## src/rtl/spi_lcd_pkg.sv

```systemverilog
// spi_lcd_pkg: shared FSM state encoding and parameter defaults for the SPI LCD master.
package spi_lcd_pkg;
   localparam int DATA_W_DEF  = 8;
   localparam int CLK_DIV_DEF = 2;
   localparam int MAX_RD_DEF  = 4;
   localparam int RST_CYC_DEF = 16;
   typedef enum logic [2:0] {RST_HOLD, IDLE, TX, RX, END} state_t;
endpackage

```

## src/rtl/spi_lcd_clkgen.sv

```systemverilog
// spi_lcd_clkgen: mode-0 SCK divider; SCK idles low while disabled and the
// strobes flag the clk edge on which SCK is about to rise or fall.
module spi_lcd_clkgen
   import spi_lcd_pkg::*;
#(
   parameter int CLK_DIV = CLK_DIV_DEF
) (
   input  logic clk,
   input  logic rst,
   input  logic i_en,
   output logic o_sck,
   output logic o_rise,
   output logic o_fall
);
   localparam int CW = (CLK_DIV > 1) ? $clog2(CLK_DIV) : 1;
   logic [CW-1:0] r_cnt;
   logic          r_sck;
   logic          w_wrap;
   assign w_wrap = i_en && (r_cnt == CW'(CLK_DIV - 1));
   assign o_sck  = r_sck;
   assign o_rise = w_wrap && !r_sck;
   assign o_fall = w_wrap && r_sck;
   always_ff @(posedge clk or negedge rst) begin
      if (!rst) begin
         r_cnt <= '0;
         r_sck <= 1'b0;
      end else begin
         r_cnt <= (w_wrap || !i_en) ? '0 : r_cnt + 1'b1;
         r_sck <= i_en && (r_sck ^ w_wrap);
      end
   end
endmodule

```

## src/rtl/spi_lcd_master.sv

```systemverilog
// spi_lcd_master: write-then-read SPI master for LCD panels with D/C line,
// panel reset sequencing and an optional read phase of up to MAX_RD bytes.
module spi_lcd_master
   import spi_lcd_pkg::*;
#(
   parameter int DATA_W  = DATA_W_DEF,
   parameter int CLK_DIV = CLK_DIV_DEF,
   parameter int MAX_RD  = MAX_RD_DEF,
   parameter int RST_CYC = RST_CYC_DEF
) (
   input  logic              clk,
   input  logic              rst,
   input  logic              start,
   input  logic              dc_in,
   input  logic [DATA_W-1:0] din,
   input  logic [3:0]        rd_len,
   output logic              ready,
   output logic              busy,
   output logic              done,
   output logic              rd_valid,
   output logic [7:0]        rd_data,
   output logic              lcd_cs_n,
   output logic              lcd_dc,
   output logic              lcd_sck,
   output logic              lcd_mosi,
   input  logic              lcd_miso,
   output logic              lcd_rst_n
);
   localparam int HW = $clog2(RST_CYC + 1);
   state_t            r_state, w_next;
   logic [HW-1:0]     r_hold;
   logic [DATA_W-1:0] r_shift;
   logic              r_dc;
   logic [3:0]        r_left;
   logic [4:0]        r_bit;
   logic [7:0]        r_rx, r_rd_data;
   logic              r_rd_valid;
   logic              w_en, w_sck, w_rise, w_fall;
   logic [3:0]        w_len;
   assign w_len    = (rd_len > 4'(MAX_RD)) ? 4'(MAX_RD) : rd_len;
   assign lcd_dc   = r_dc;
   assign lcd_sck  = w_sck;
   assign rd_data  = r_rd_data;
   assign rd_valid = r_rd_valid;
   spi_lcd_clkgen #(.CLK_DIV(CLK_DIV)) u_clkgen (
      .clk   (clk),
      .rst   (rst),
      .i_en  (w_en),
      .o_sck (w_sck),
      .o_rise(w_rise),
      .o_fall(w_fall)
   );
   always_ff @(posedge clk or negedge rst) begin
      if (!rst) r_state <= RST_HOLD;
      else      r_state <= w_next;
   end
   always_comb begin
      w_next    = r_state;
      ready     = r_state == IDLE;
      busy      = r_state inside {TX, RX, END};
      done      = r_state == END;
      w_en      = r_state inside {TX, RX};
      lcd_cs_n  = !w_en;
      lcd_mosi  = (r_state == TX) && r_shift[DATA_W-1];
      lcd_rst_n = r_state != RST_HOLD;
      case (r_state)
         RST_HOLD: if (r_hold == HW'(RST_CYC - 1)) w_next = IDLE;
         IDLE:     if (start) w_next = TX;
         TX:       if (w_fall && r_bit == 5'(DATA_W - 1)) w_next = (r_left != 4'd0) ? RX : END;
         RX:       if (w_fall && r_bit == 5'd7 && r_left == 4'd1) w_next = END;
         END:      w_next = IDLE;
         default:  w_next = RST_HOLD;
      endcase
   end
   // Bit counter restarts at the TX->RX boundary so RX bytes align on r_bit==7.
   always_ff @(posedge clk or negedge rst) begin
      if (!rst) begin
         r_hold     <= '0;
         r_shift    <= '0;
         r_dc       <= 1'b0;
         r_left     <= '0;
         r_bit      <= '0;
         r_rx       <= '0;
         r_rd_data  <= '0;
         r_rd_valid <= 1'b0;
      end else begin
         r_rd_valid <= 1'b0;
         if (r_state == RST_HOLD) r_hold <= r_hold + 1'b1;
         if (r_state == IDLE && start) begin
            r_shift <= din;
            r_dc    <= dc_in;
            r_left  <= w_len;
            r_bit   <= '0;
         end
         if (r_state == TX && w_fall) begin
            r_shift <= r_shift << 1;
            r_bit   <= (r_bit == 5'(DATA_W - 1)) ? 5'd0 : r_bit + 5'd1;
         end
         if (r_state == RX && w_rise) begin
            r_rx <= {r_rx[6:0], lcd_miso};
            if (r_bit == 5'd7) begin
               r_rd_data  <= {r_rx[6:0], lcd_miso};
               r_rd_valid <= 1'b1;
            end
         end
         if (r_state == RX && w_fall) begin
            r_bit <= (r_bit == 5'd7) ? 5'd0 : r_bit + 5'd1;
            if (r_bit == 5'd7) r_left <= r_left - 4'd1;
         end
      end
   end
endmodule

```

## config.mk

```make
export PLATFORM = ihp-sg13g2
export DESIGN_NAME = spi_lcd_master
export DESIGN_NICKNAME = d
export VERILOG_FILES = /design/src/rtl/spi_lcd_pkg.sv /design/src/rtl/spi_lcd_clkgen.sv /design/src/rtl/spi_lcd_master.sv
export SDC_FILE = /design/constraint.sdc
export NUM_CORES = 1
export LEC_CHECK = 0
export BUFFER_PORTS_ARGS = -buffer_cell sg13g2_buf_1
export CAP_MARGIN = 20
export CORE_ASPECT_RATIO = 2
export CORE_MARGIN = 20
export CORE_UTILIZATION = 30
export DETAILED_ROUTE_END_ITERATION = 6
export PLACE_DENSITY_LB_ADDON = 0.2
export SLEW_MARGIN = 30
export SYNTH_ARGS = -nofsm -noshare
export SYNTH_HDL_FRONTEND = slang
export SYNTH_SLANG_ARGS = --single-unit
```

## constraint.sdc

```tcl
create_clock -name clk -period 1.7 [get_ports clk]
set_input_delay 0.34 -clock clk [delete_from_list [all_inputs] [get_ports clk]]
set_output_delay 0.34 -clock clk [all_outputs]
set_load 0.02 [all_outputs]
```

# [After elaboration in Yosys (flattened, before gate mapping)]
# Index checks and enable logic that the tools add are counted.
[totals] reg_bits=44 word_cells=70
[op_classes] n_addsub=4 order_cmp=1 n_eq_ne=11 muxes=19 bitwise_logic=1 n_reduce_logical=23
[op_table] cell="$mux W5" count=4
[op_table] cell="$mux W4" count=4
[op_table] cell="$mux W8" count=2
[op_table] cell="$mux W3" count=5
[op_table] cell="$pmux W3 S5" count=1
[op_table] cell="$logic_and A1 B1 Y1" count=11
[op_table] cell="$add A5 B1 Y5 const B" count=2
[op_table] cell="$reduce_bool A3 Y1" count=3
[op_table] cell="$eq A3 B2 Y1 const B" count=2
[op_table] cell="$eq A5 B3 Y1 const B" count=1
[op_table] cell="$eq A5 B4 Y1 const B" count=1
[op_table] cell="$eq A4 B1 Y1 const B" count=1
[op_table] cell="$gt A4 B3 Y1 const B" count=1
[op_table] cell="$ne A2 B1 Y1 const B" count=2
[op_table] cell="$ne A2 B2 Y1 const B" count=2
[op_table] cell="$reduce_and A4 Y1" count=1
[op_table] cell="$reduce_bool A2 Y1" count=2
[op_table] cell="$reduce_bool A4 Y1" count=1
[op_table] cell="$sub A4 B1 Y4 const B" count=1
[op_table] cell="$eq A3 B1 Y1 const B" count=1
[op_table] cell="$eq A3 B3 Y1 const B" count=1
[op_table] cell="$logic_not A3 Y1" count=1
[op_table] cell="$mux W1" count=3
[op_table] cell="$logic_not A1 Y1" count=2
[op_table] cell="4 further kinds" count=4

# [Depth between registers and ports, before layout]
# Gate-level depths: netlist of run 1.
[depth] ltp_word=8 depth_mapped=7

# [By module]
# From an unflattened synthesis of run 1, not the netlist that was laid out.
[unflattened] hier_cells=197 hier_area_um2=3739.5
[by_module_without_submodules] mod="spi_lcd_master" instances=1 cells_each=189 area_per_inst_um2=3581.6 seq_area_each_um2=2057.5
[by_module_without_submodules] mod="spi_lcd_clkgen" instances=1 cells_each=8 area_per_inst_um2=157.9 seq_area_each_um2=98.0

# [Worst setup path before layout of run 1]
# OpenSTA, ideal clock, no wires.
[synth_timing] kind="input-to-reg" from="input start" to="register r_dc, in the netlist lcd_dc" arrival_ps=939 path_slack_ps=639 cell_stages=4 path_cell_list="inv_1 -> nor3_1 -> buf_1 -> mux2_1"
[synth_between] elab_chain_cells=1
[synth_rtl] item="start, declared" line="spi_lcd_master.sv:13" source="input logic start,"
[synth_rtl] item="$logic_and A1 B1 Y1" line="spi_lcd_master.sv:89" source="if (r_state == IDLE && start) begin"
[synth_rtl] item="end signal, assigned" line="spi_lcd_master.sv:91" source="r_dc <= dc_in;"
[synth_rtl] item="end, declared" line="spi_lcd_master.sv:33" source="logic r_dc;"
# Every way passes these cells.
# A chain may end at the register's enable or synchronous reset.

# [Worst setup path after layout of run 1]
[layout_timing] from="register r_state[0]" to="output lcd_rst_n"
[layout_between] elab_chain_cells=1
[layout_rtl] item="start, declared" line="spi_lcd_master.sv:30" source="state_t r_state, w_next;"
[layout_rtl] item="start signal, assigned" line="spi_lcd_master.sv:55" source="else r_state <= w_next;"
[layout_rtl] item="$reduce_bool A3 Y1" line="spi_lcd_master.sv:65" source="lcd_rst_n = r_state != RST_HOLD;"
[layout_rtl] item="end, declared" line="spi_lcd_master.sv:27" source="output logic lcd_rst_n"
# Every way passes these cells.

==> summary.txt, run 1 <==
STA
  – Setup violators final: 0
  – Pins over their fanout limit: 0
  – Min Clock Period, post-route: 1350 ps
  – Worst-Margin Slew: 314 ps
  – Total negative slack for setup checks: 0 ps
  – Achievable clock frequency: 0.743 GHz
  – Hold Fails Final Rpt: 0
  – Clock Skews: 2.35 ps
  – Hold Slack: 284 ps
  – Final worst slack: 354 ps
  – Worst max-slew margin expressed relative to the limit: 0.875
  – Max-slew violation total from the final report: 0
  – Setup repair after global routing missed its margin: no
  – Ratio of final minimum period to clock period: 0.792

Critical path
  – Kind of end point of the critical path: output pin
  – Arrival time at the worst endpoint: 1010 ps
  – Crit path kind: reg -> out
  – CP top delay family: buffers and inverters
  – CP max stage delay: 280 ps
  – Crit path buf inv count: 3
  – Slowest library cell on the worst path: sg13g2_nor3_1
  – Crit start category: register
  – Required arrival time at the worst endpoint: 1360 ps
  – Critical path cell sequence: buf_1 -> nor3_1 -> inv_1 -> buf_1
  – Critical path's most frequent cell: sg13g2_buf_1
  – Crit path max fanout: 8

Global route
  – Busiest grt layer: Metal2
  – GR Layer Usage Metal4: 0
  – Remaining global-route overflow: 0
  – Maximum number of pins on one net before global-route repair: 9
  – Metal3 track demand over resource in global routing: 0.0551
  – Total routing usage reported by global routing: 0.0404
  – Via count of the first global-routing pass: 1483
  – Metal2 track demand over resource: 0.114
  – Number of antenna violations at the first check in global routing: 0
  – First-pass GRT wire length: 9780 µm

Pwr
  – PwrDens: 830 mW/mm²
  – IR Drop Worst-Case VDD: 0.00373 V
  – Total power of the final layout: 3.50 mW
  – Standby leakage power: 492 nW

Detailed routing
  – Final routed wirelength across all metal layers: 6310 µm
  – Avg Vias per Cell: 5.73
  – Number of design-rule violations left by the first detailed-router iteration: 97
  – Number of iterations in the first detailed-routing pass: 4
  – Wire per inst: 25.3 µm
  – Via count: 1432
  – DR DRC count: 0
  – Remaining antenna violation count: 0

Floorplan
  – Row count: 40
  – Floorplan Core Area: 0.0118 mm²
  – I/O pin count: 34
  – Starting Density: 0.312
  – Chip height: 197 µm
  – Tap cell count: 0
  – Chip Width: 118 µm
  – Die area: 0.0233 mm²

Clock network
  – Clock latency reported for the late side of the worst-skew pair: 170 ps
  – Number of buffers added by the clock tree synthesis step: 9
  – Hold_buf cts: 0
  – Depth of the CTS H-tree: 3
  – Count of cells resized by post-cts repair: 0
  – Postcts setup bufs: 0
  – Number of clock sinks: 44
  – Number of buffers between clock root and the deepest sink: 2
  – Clock-pin slew on the worst setup and hold paths: 30 ps
  – Clock tree root driver cell: sg13g2_buf_8
  – CTS tree: built

Finish
  – Cell Count, Final, Fillers Out: 250
  – FILL cells: 773
  – Ratio of cells with drive above 1 in the final layout: 0.0720
  – Antenna cell count: 0
  – Area added between synthesis and finish: 14.3%
  – Number of nets in the final layout: 265

Yosys
  – Largest area contributor in the synthesized netlist: sg13g2_dfrbpq_1
  – Syn Std Cell Area: 0.00369 mm²
  – Predominant post-synthesis flop cell: sg13g2_dfrbpq_1
  – Flip-flop and latch count after synthesis: 44
  – Post-synth top area share: 0.584
  – Unique masters post-synth: 28
  – Leading cell types by count after synthesis: sg13g2_dfrbpq_1 (44), sg13g2_nand2_1 (29), sg13g2_mux2_1 (17), sg13g2_inv_1 (13), sg13g2_nor3_1 (11)
  – Number of instances in the synthesized netlist: 193
  – Syn_area_per_cell: 19.1 µm²
  – Sequential share of the synthesized area: 0.584
  – Net count after synthesis: 210
  – Cell types occupying the most area after synthesis: sg13g2_dfrbpq_1 (58%), sg13g2_mux2_1 (8.4%), sg13g2_nand2_1 (5.7%)
  – Most common cell in the synthesized netlist: sg13g2_dfrbpq_1
  – Yosys warns: 1

Placement
  – Post-DP HPWL: 4970 µm
  – Global placement routability congestion: 0.515
  – Cells after DPL: 237
  – IO buf count: 33
  – Pre-CTS setup slack: 370 ps

Status
  – Run status: finished, final reports clean

Worst hold path
  – Path category of the worst min-delay check: reg -> reg

Run
  – Max Cap Viol: 0
-- metal layers --
| layer | vias up | wire length (µm) |
|---|---|---|
| Metal1 | 808 | - |
| Metal4 | 0 | 83 |
| Metal5 | - | 0 |
| Metal2 | 617 | 3800 |
| Metal3 | 7 | 2430 |
-- path summary, 6_finish.rpt --
path                                 start    endpoint  slack (ps)  depth (start not counted)
worst max-delay path            r_state[0]   lcd_rst_n         350                          4
worst min-delay path             r_hold[4]   r_hold[4]         280                          1
worst max register to register  r_state[2]  rd_data[0]         420                          6
worst min register to register   r_hold[4]   r_hold[4]         280                          1
max in group asynchronous              rst   r_hold[4]         830                          3
min in group asynchronous              rst  r_shift[6]         510                          1
-- state kept, by name, summed over array words and instances (netlist names) --
register / cells
r_bit: 5
rd_data: 8
u_clkgen.o_sck: 1
u_clkgen.r_cnt: 1
r_hold: 5
rd_valid: 1
r_rx: 7
r_left: 4
r_shift: 8
lcd_dc: 1
r_state: 3
-- final cells by class --
class                      instances  area [µm²]  area share
multi-input combinational        131        1390       0.329
clock buffer                       9         212      0.0504
sequential                        44        2160       0.511
clock inverter                     4        21.8     0.00517
timing repair buffer              49         367      0.0870
inverter                          13        70.8      0.0168
-- where the power goes --
part / internal (mW) / switching, mW
Combinational: 0.333 / 0.391
Clock: 0.396 / 0.265
Sequential: 1.92 / 0.196
-- per-stage QoR --
stage	utilization	area, µm²
6_report	0.356	4210
5_1_grt	0.356	4210
4_1_cts	0.356	4210
3_5_place_dp	0.337	3980
3_3_place_gp	0.337	3980
2_1_floorplan	-	3690
-- cells by family (layout without fill, tap and decap cells) --
group	Yosys count	in the layout	share of synthesized area
simple gates	81	81	0.193
flops	44	44	0.584
compound gates	25	25	0.0683
buf+inv	18	75	0.0394
mux	17	17	0.0836
xor+xnor	8	8	0.0315
-- placed cells by master, fill, tap and decap left out, types with 8 or more instances in the layout --
cell type / instances
sg13g2_nand2_1: 29
sg13g2_buf_1: 46
sg13g2_a21oi_1: 8
sg13g2_inv_1: 17
sg13g2_nand3_1: 8
sg13g2_nor2_1: 9
sg13g2_nor3_1: 11
sg13g2_o21ai_1: 8
sg13g2_mux2_1: 17
sg13g2_buf_8: 9
sg13g2_dfrbpq_1: 44
-- worst register-to-register path, stage delays in order, from the launching register on --
cell	delay, ps
sg13g2_dfrbpq_1	210
sg13g2_nand2b_2	170
sg13g2_buf_1	180
sg13g2_nor3_2	130
sg13g2_nand2_1	100
sg13g2_buf_1	200
sg13g2_mux2_1	170
No activity file was read; power rests on OpenSTA's default activity.
==> inputs of run 2 (changes only) <==
==> constraint.sdc (replaced) <==
create_clock -name clk -period 1.3 [get_ports clk]
set_input_delay 0.26 -clock clk [delete_from_list [all_inputs] [get_ports clk]]
set_output_delay 0.26 -clock clk [all_outputs]
set_load 0.02 [all_outputs]
==> summary.txt, run 2 (synthesized netlist as in run 1, its figures left out) <==
Global route
  – Via count of the first global-routing pass: 1546
  – Number of antenna violations at the first check in global routing: 0
  – First-pass GRT wire length: 10100 µm
  – Remaining global-route overflow: 0
  – Total routing usage reported by global routing: 0.0413
  – Maximum number of pins on one net before global-route repair: 9

STA
  – Ratio of final minimum period to clock period: 0.908
  – Clock Skews: 1.63 ps
  – Worst-Margin Slew: 309 ps
  – Setup violators final: 0
  – Achievable clock frequency: 0.848 GHz
  – Total negative slack for setup checks: 0 ps
  – Worst max-slew margin expressed relative to the limit: 0.877
  – Pins over their fanout limit: 0
  – Hold Fails Final Rpt: 0
  – Setup repair after global routing missed its margin: no
  – Min Clock Period, post-route: 1180 ps
  – Max-slew violation total from the final report: 0

Critical path
  – Number of cells on the critical path: 4
  – Crit start category: register
  – Critical path cell sequence: nand2b_2 -> buf_1 -> nand2_1 -> buf_1
  – End of the worst register-to-register path: r_shift[5]
  – Required arrival time at the worst endpoint: 1040 ps
  – Slowest library cell on the worst path: sg13g2_dfrbpq_1
  – CP top delay family: buffers and inverters
  – Critical path's most frequent cell: sg13g2_buf_1
  – Crit path kind: reg -> out
  – Arrival time at the worst endpoint: 920 ps
  – Crit path buf inv count: 2
  – Kind of end point of the critical path: output pin
  – CP max stage delay: 210 ps
  – Reg-to-reg critical path startpoint: r_state[0]
  – Setup crit end: busy
  – Reg2Reg Setup Slack: 150 ps
  – Worst setup path start: r_state[2]
  – Worst-case reg-to-reg path depth: 6
  – Crit path max fanout: 8

Finish
  – Most frequent cells in the layout: sg13g2_buf_1 (44), sg13g2_dfrbpq_1 (44), sg13g2_nand2_1 (29)
  – Number of nets in the final layout: 267
  – Ratio of cells with drive above 1 in the final layout: 0.0873
  – Share of the core filled with cells in the final layout: 0.359
  – Area added between synthesis and finish: 15.0%
  – Antenna cell count: 0

Floorplan
  – Chip Width: 118 µm
  – Row count: 40
  – Tap cell count: 0
  – I/O pin count: 34
  – Floorplan Core Area: 0.0118 mm²
  – Die area: 0.0233 mm²
  – Starting Density: 0.312
  – Chip height: 197 µm

Clock network
  – Number of buffers added by the clock tree synthesis step: 9
  – Clock-pin slew on the worst setup and hold paths: 30 ps
  – Hold_buf cts: 0
  – Number of buffers between clock root and the deepest sink: 2
  – Depth of the CTS H-tree: 3
  – Postcts setup bufs: 0
  – Number of clock sinks: 44
  – Clock latency reported for the late side of the worst-skew pair: 170 ps
  – Clock tree root driver cell: sg13g2_buf_8
  – CTS tree: built
  – Count of cells resized by post-cts repair: 0

Pwr
  – PwrDens: 1080 mW/mm²
  – IR Drop Worst-Case VDD: 0.00556 V
  – Standby leakage power: 486 nW

Placement
  – IO buf count: 33
  – Global placement routability congestion: 0.526
  – Post-DP HPWL: 5000 µm

Detailed routing
  – Via count: 1451
  – Remaining antenna violation count: 0
  – Final routed wirelength across all metal layers: 6310 µm
  – Number of design-rule violations left by the first detailed-router iteration: 75
  – DR DRC count: 0
  – Number of iterations in the first detailed-routing pass: 4
  – Wire per inst: 25.0 µm
  – Avg Vias per Cell: 5.76

Worst hold path
  – Path category of the worst min-delay check: in -> reg

Status
  – Run status: finished, final reports clean

Run
  – Max Cap Viol: 0
run 2: changes by cell type in the layout (fill, tap and decap cells not counted), sizes merged:
| cell | delta |
|---|---|
| buf | +2 |
run 2: power breakdown:
group          total (mW)  switching (mW)  internal [mW]
sequential           2.77           0.261           2.51
clock               0.862           0.344          0.517
combinational       0.948           0.506          0.442
run 2: layout make-up:
cell class | instances | area [µm²]
Inverter | 13 | 70.8
Timing Repair Buffer | 51 | 394
Multi-Input combinational cell | 131 | 1390
Clock buffer | 9 | 212
Clock inverter | 4 | 21.8
Fill cell | 792 | 7590
Sequential cell | 44 | 2160
run 2: per-stage QoR:
stage	setup slack, ps	cells	total power, mW	hold slack [ps]	instance area [µm²]
2_1_floorplan	260	193	3.47	257	3690
3_3_place_gp	95.5	239	3.75	275	4010
3_5_place_dp	118	239	3.76	276	4010
4_1_cts	83.9	252	4.63	246	4240
5_1_grt	3.48	252	4.84	250	4240
6_report	120	252	4.58	256	4240
run 2: how the worst min path moves through the flow:
stage | from | endpoint | slack (ps) | depth (start not counted)
2_1_floorplan | r_hold[4] | r_hold[4] | 260 | 1
3_3_place_gp | r_hold[4] | r_hold[4] | 270 | 1
3_5_place_dp | r_hold[4] | r_hold[4] | 280 | 1
4_1_cts | din[0] | r_shift[0] | 250 | 3
5_1_grt | din[0] | r_shift[0] | 250 | 3
6_report | din[0] | r_shift[0] | 260 | 3
run 2: per-layer routing:
layer / vias up / track usage / wire, µm
Metal1: 808 / - / -
Metal2: 636 / 0.112 / 3620
Metal3: 7 / 0.0594 / 2620
Metal4: 0 / 0.000808 / 66
Metal5: - / 0 / 0
run 2: worst register-to-register path, delay by kind of cell, from the launching register on:
family,cells,stage delay (ps)
and+or+nand+nor,3,330
AOI/OAI and AO/OA,1,100
DFF,1,260
buffers and inverters,2,350
==> inputs of run 3 (changes only) <==
--- a/config.mk
+++ b/config.mk
@@ -9,7 +9,7 @@
 export CAP_MARGIN = 20
 export CORE_ASPECT_RATIO = 2
 export CORE_MARGIN = 20
-export CORE_UTILIZATION = 30
+export CORE_UTILIZATION = 35
 export DETAILED_ROUTE_END_ITERATION = 6
 export PLACE_DENSITY_LB_ADDON = 0.2
 export SLEW_MARGIN = 30
==> summary.txt, run 3 (synthesized netlist as in run 1, its figures left out) <==
Floorplan
  – Row count: 37
  – Chip Width: 113 µm
  – I/O pin count: 34
  – Floorplan Core Area: 0.0101 mm²
  – Die area: 0.0208 mm²
  – Tap cell count: 0
  – Chip height: 185 µm
  – Starting Density: 0.366

Finish
  – Antenna cell count: 0
  – Number of nets in the final layout: 268
  – Leading cell type in the layout, fill and taps excluded: sg13g2_buf_1
  – Share of the core filled with cells in the final layout: 0.427
  – Ratio of cells with drive above 1 in the final layout: 0.0870
  – Area added between synthesis and finish: 16.5%
  – Most frequent cells in the layout: sg13g2_buf_1 (46), sg13g2_dfrbpq_1 (43), sg13g2_nand2_1 (29)

Clock network
  – Depth of the CTS H-tree: 3
  – Clock tree root driver cell: sg13g2_buf_8
  – Number of clock sinks: 44
  – Number of buffers between clock root and the deepest sink: 2
  – CTS tree: built
  – Number of buffers added by the clock tree synthesis step: 9
  – Clock latency reported for the late side of the worst-skew pair: 170 ps
  – Clock-pin slew on the worst setup and hold paths: 30 ps
  – Hold_buf cts: 0

Critical path
  – Crit start category: register
  – Slowest library cell on the worst path: sg13g2_dfrbpq_1
  – CP max stage delay: 210 ps
  – Critical path's most frequent cell: sg13g2_buf_1
  – Crit path buf inv count: 2
  – End of the worst register-to-register path: r_bit[4]
  – Crit path kind: reg -> out
  – Reg2Reg Setup Slack: 160 ps
  – Required arrival time at the worst endpoint: 1040 ps
  – Kind of end point of the critical path: output pin
  – Reg-to-reg critical path startpoint: r_state[2]
  – Worst-case reg-to-reg path depth: 6
  – CP top delay family: buffers and inverters
  – Crit path max fanout: 6
  – Arrival time at the worst endpoint: 940 ps
  – Critical path cell sequence: nand2b_2 -> buf_1 -> nor3_1 -> buf_1

Status
  – Run status: finished, final reports clean

STA
  – Pins over their fanout limit: 0
  – Achievable clock frequency: 0.831 GHz
  – Worst-Margin Slew: 305 ps
  – Hold Fails Final Rpt: 0
  – Hold Slack: 261 ps
  – Final worst slack: 96.5 ps
  – Setup violators final: 0
  – Worst max-slew margin expressed relative to the limit: 0.878
  – Setup repair after global routing missed its margin: no
  – Max-slew violation total from the final report: 0
  – Min Clock Period, post-route: 1200 ps
  – Ratio of final minimum period to clock period: 0.926
  – Clock Skews: 2.76 ps
  – Total negative slack for setup checks: 0 ps

Detailed routing
  – Remaining antenna violation count: 0
  – Via count: 1504
  – Final routed wirelength across all metal layers: 6650 µm
  – Avg Vias per Cell: 5.94
  – Number of iterations in the first detailed-routing pass: 4
  – Wire per inst: 26.3 µm
  – DR DRC count: 0
  – Number of design-rule violations left by the first detailed-router iteration: 67

Pwr
  – PwrDens: 1080 mW/mm²
  – IR Drop Worst-Case VDD: 0.00687 V
  – Total power of the final layout: 4.62 mW
  – Standby leakage power: 377 nW

Global route
  – Total routing usage reported by global routing: 0.0475
  – Number of antenna violations at the first check in global routing: 0
  – First-pass GRT wire length: 10100 µm
  – Maximum number of pins on one net before global-route repair: 9
  – Via count of the first global-routing pass: 1491
  – Remaining global-route overflow: 0

Worst hold path
  – Destination of the worst hold path: r_shift[0]
  – Hold depth: 3
  – Path category of the worst min-delay check: in -> reg
  – HP Start: din[0]

Placement
  – Post-DP HPWL: 5340 µm
  – IO buf count: 33
  – Global placement routability congestion: 0.516
  – Pre-CTS setup slack: 140 ps

Run
  – Max Cap Viol: 0
[run 3: cell count changes in the layout (fill, tap and decap cells not counted)]
cell             change
sg13g2_dfrbpq_2      +1
sg13g2_buf_4         -2
sg13g2_buf_8         +4
sg13g2_buf_2         -3
sg13g2_buf_1         +2
sg13g2_dfrbpq_1      -1
[run 3: through the flow]
stage | area (µm²) | cells
2_1_floorplan | 3690 | 193
3_3_place_gp | 4060 | 240
3_5_place_dp | 4060 | 240
4_1_cts | 4290 | 253
5_1_grt | 4300 | 253
6_report | 4300 | 253
[run 3: layout make-up]
cell class | instances | area, µm²
timing repair buffer | 52 | 446
clock buffer | 9 | 212
multi-input combinational | 131 | 1390
inverter | 13 | 70.8
sequential | 44 | 2160
clock inverter | 4 | 21.8
fill | 640 | 5770
[run 3: how the worst max path moves through the flow]
stage                from  cells past startpoint    endpoint  slack (ps)
3_5_place_dp        start                      7  r_shift[0]         140
6_report       r_state[2]                      4    lcd_mosi         100
3_3_place_gp        start                      7  r_shift[5]         160
4_1_cts        r_state[1]                      4    lcd_mosi          70
5_1_grt        r_state[2]                      4    lcd_mosi          10
2_1_floorplan  r_state[2]                      5  rd_data[0]         260
[run 3: timing repair]
action	CTS	global route
endpoints found under the setup margin	0	1
resized for setup	0	1
setup buffers	0	0
endpoints found under the hold margin	0	0
[run 3: routing by layer]
| metal | part of all wire | GRT usage | vias up | wire length, µm |
|---|---|---|---|---|
| Metal1 | - | - | 815 | - |
| Metal2 | 0.60 | 0.140 | 663 | 4010 |
| Metal3 | 0.37 | 0.0607 | 26 | 2480 |
| Metal4 | 0.023 | 0 | 0 | 156 |
| Metal5 | 0 | 0 | - | 0 |
[run 3: tightest hold or removal path: stages]
cell	delay [ps]
sg13g2_buf_1	50
sg13g2_nand2_1	30
sg13g2_a21oi_1	50
[run 3: power by group]
| part | total, mW | switching [mW] | internal [mW] |
|---|---|---|---|
| Sequential | 2.79 | 0.277 | 2.51 |
| Combinational | 0.975 | 0.524 | 0.452 |
| Clock | 0.858 | 0.340 | 0.518 |
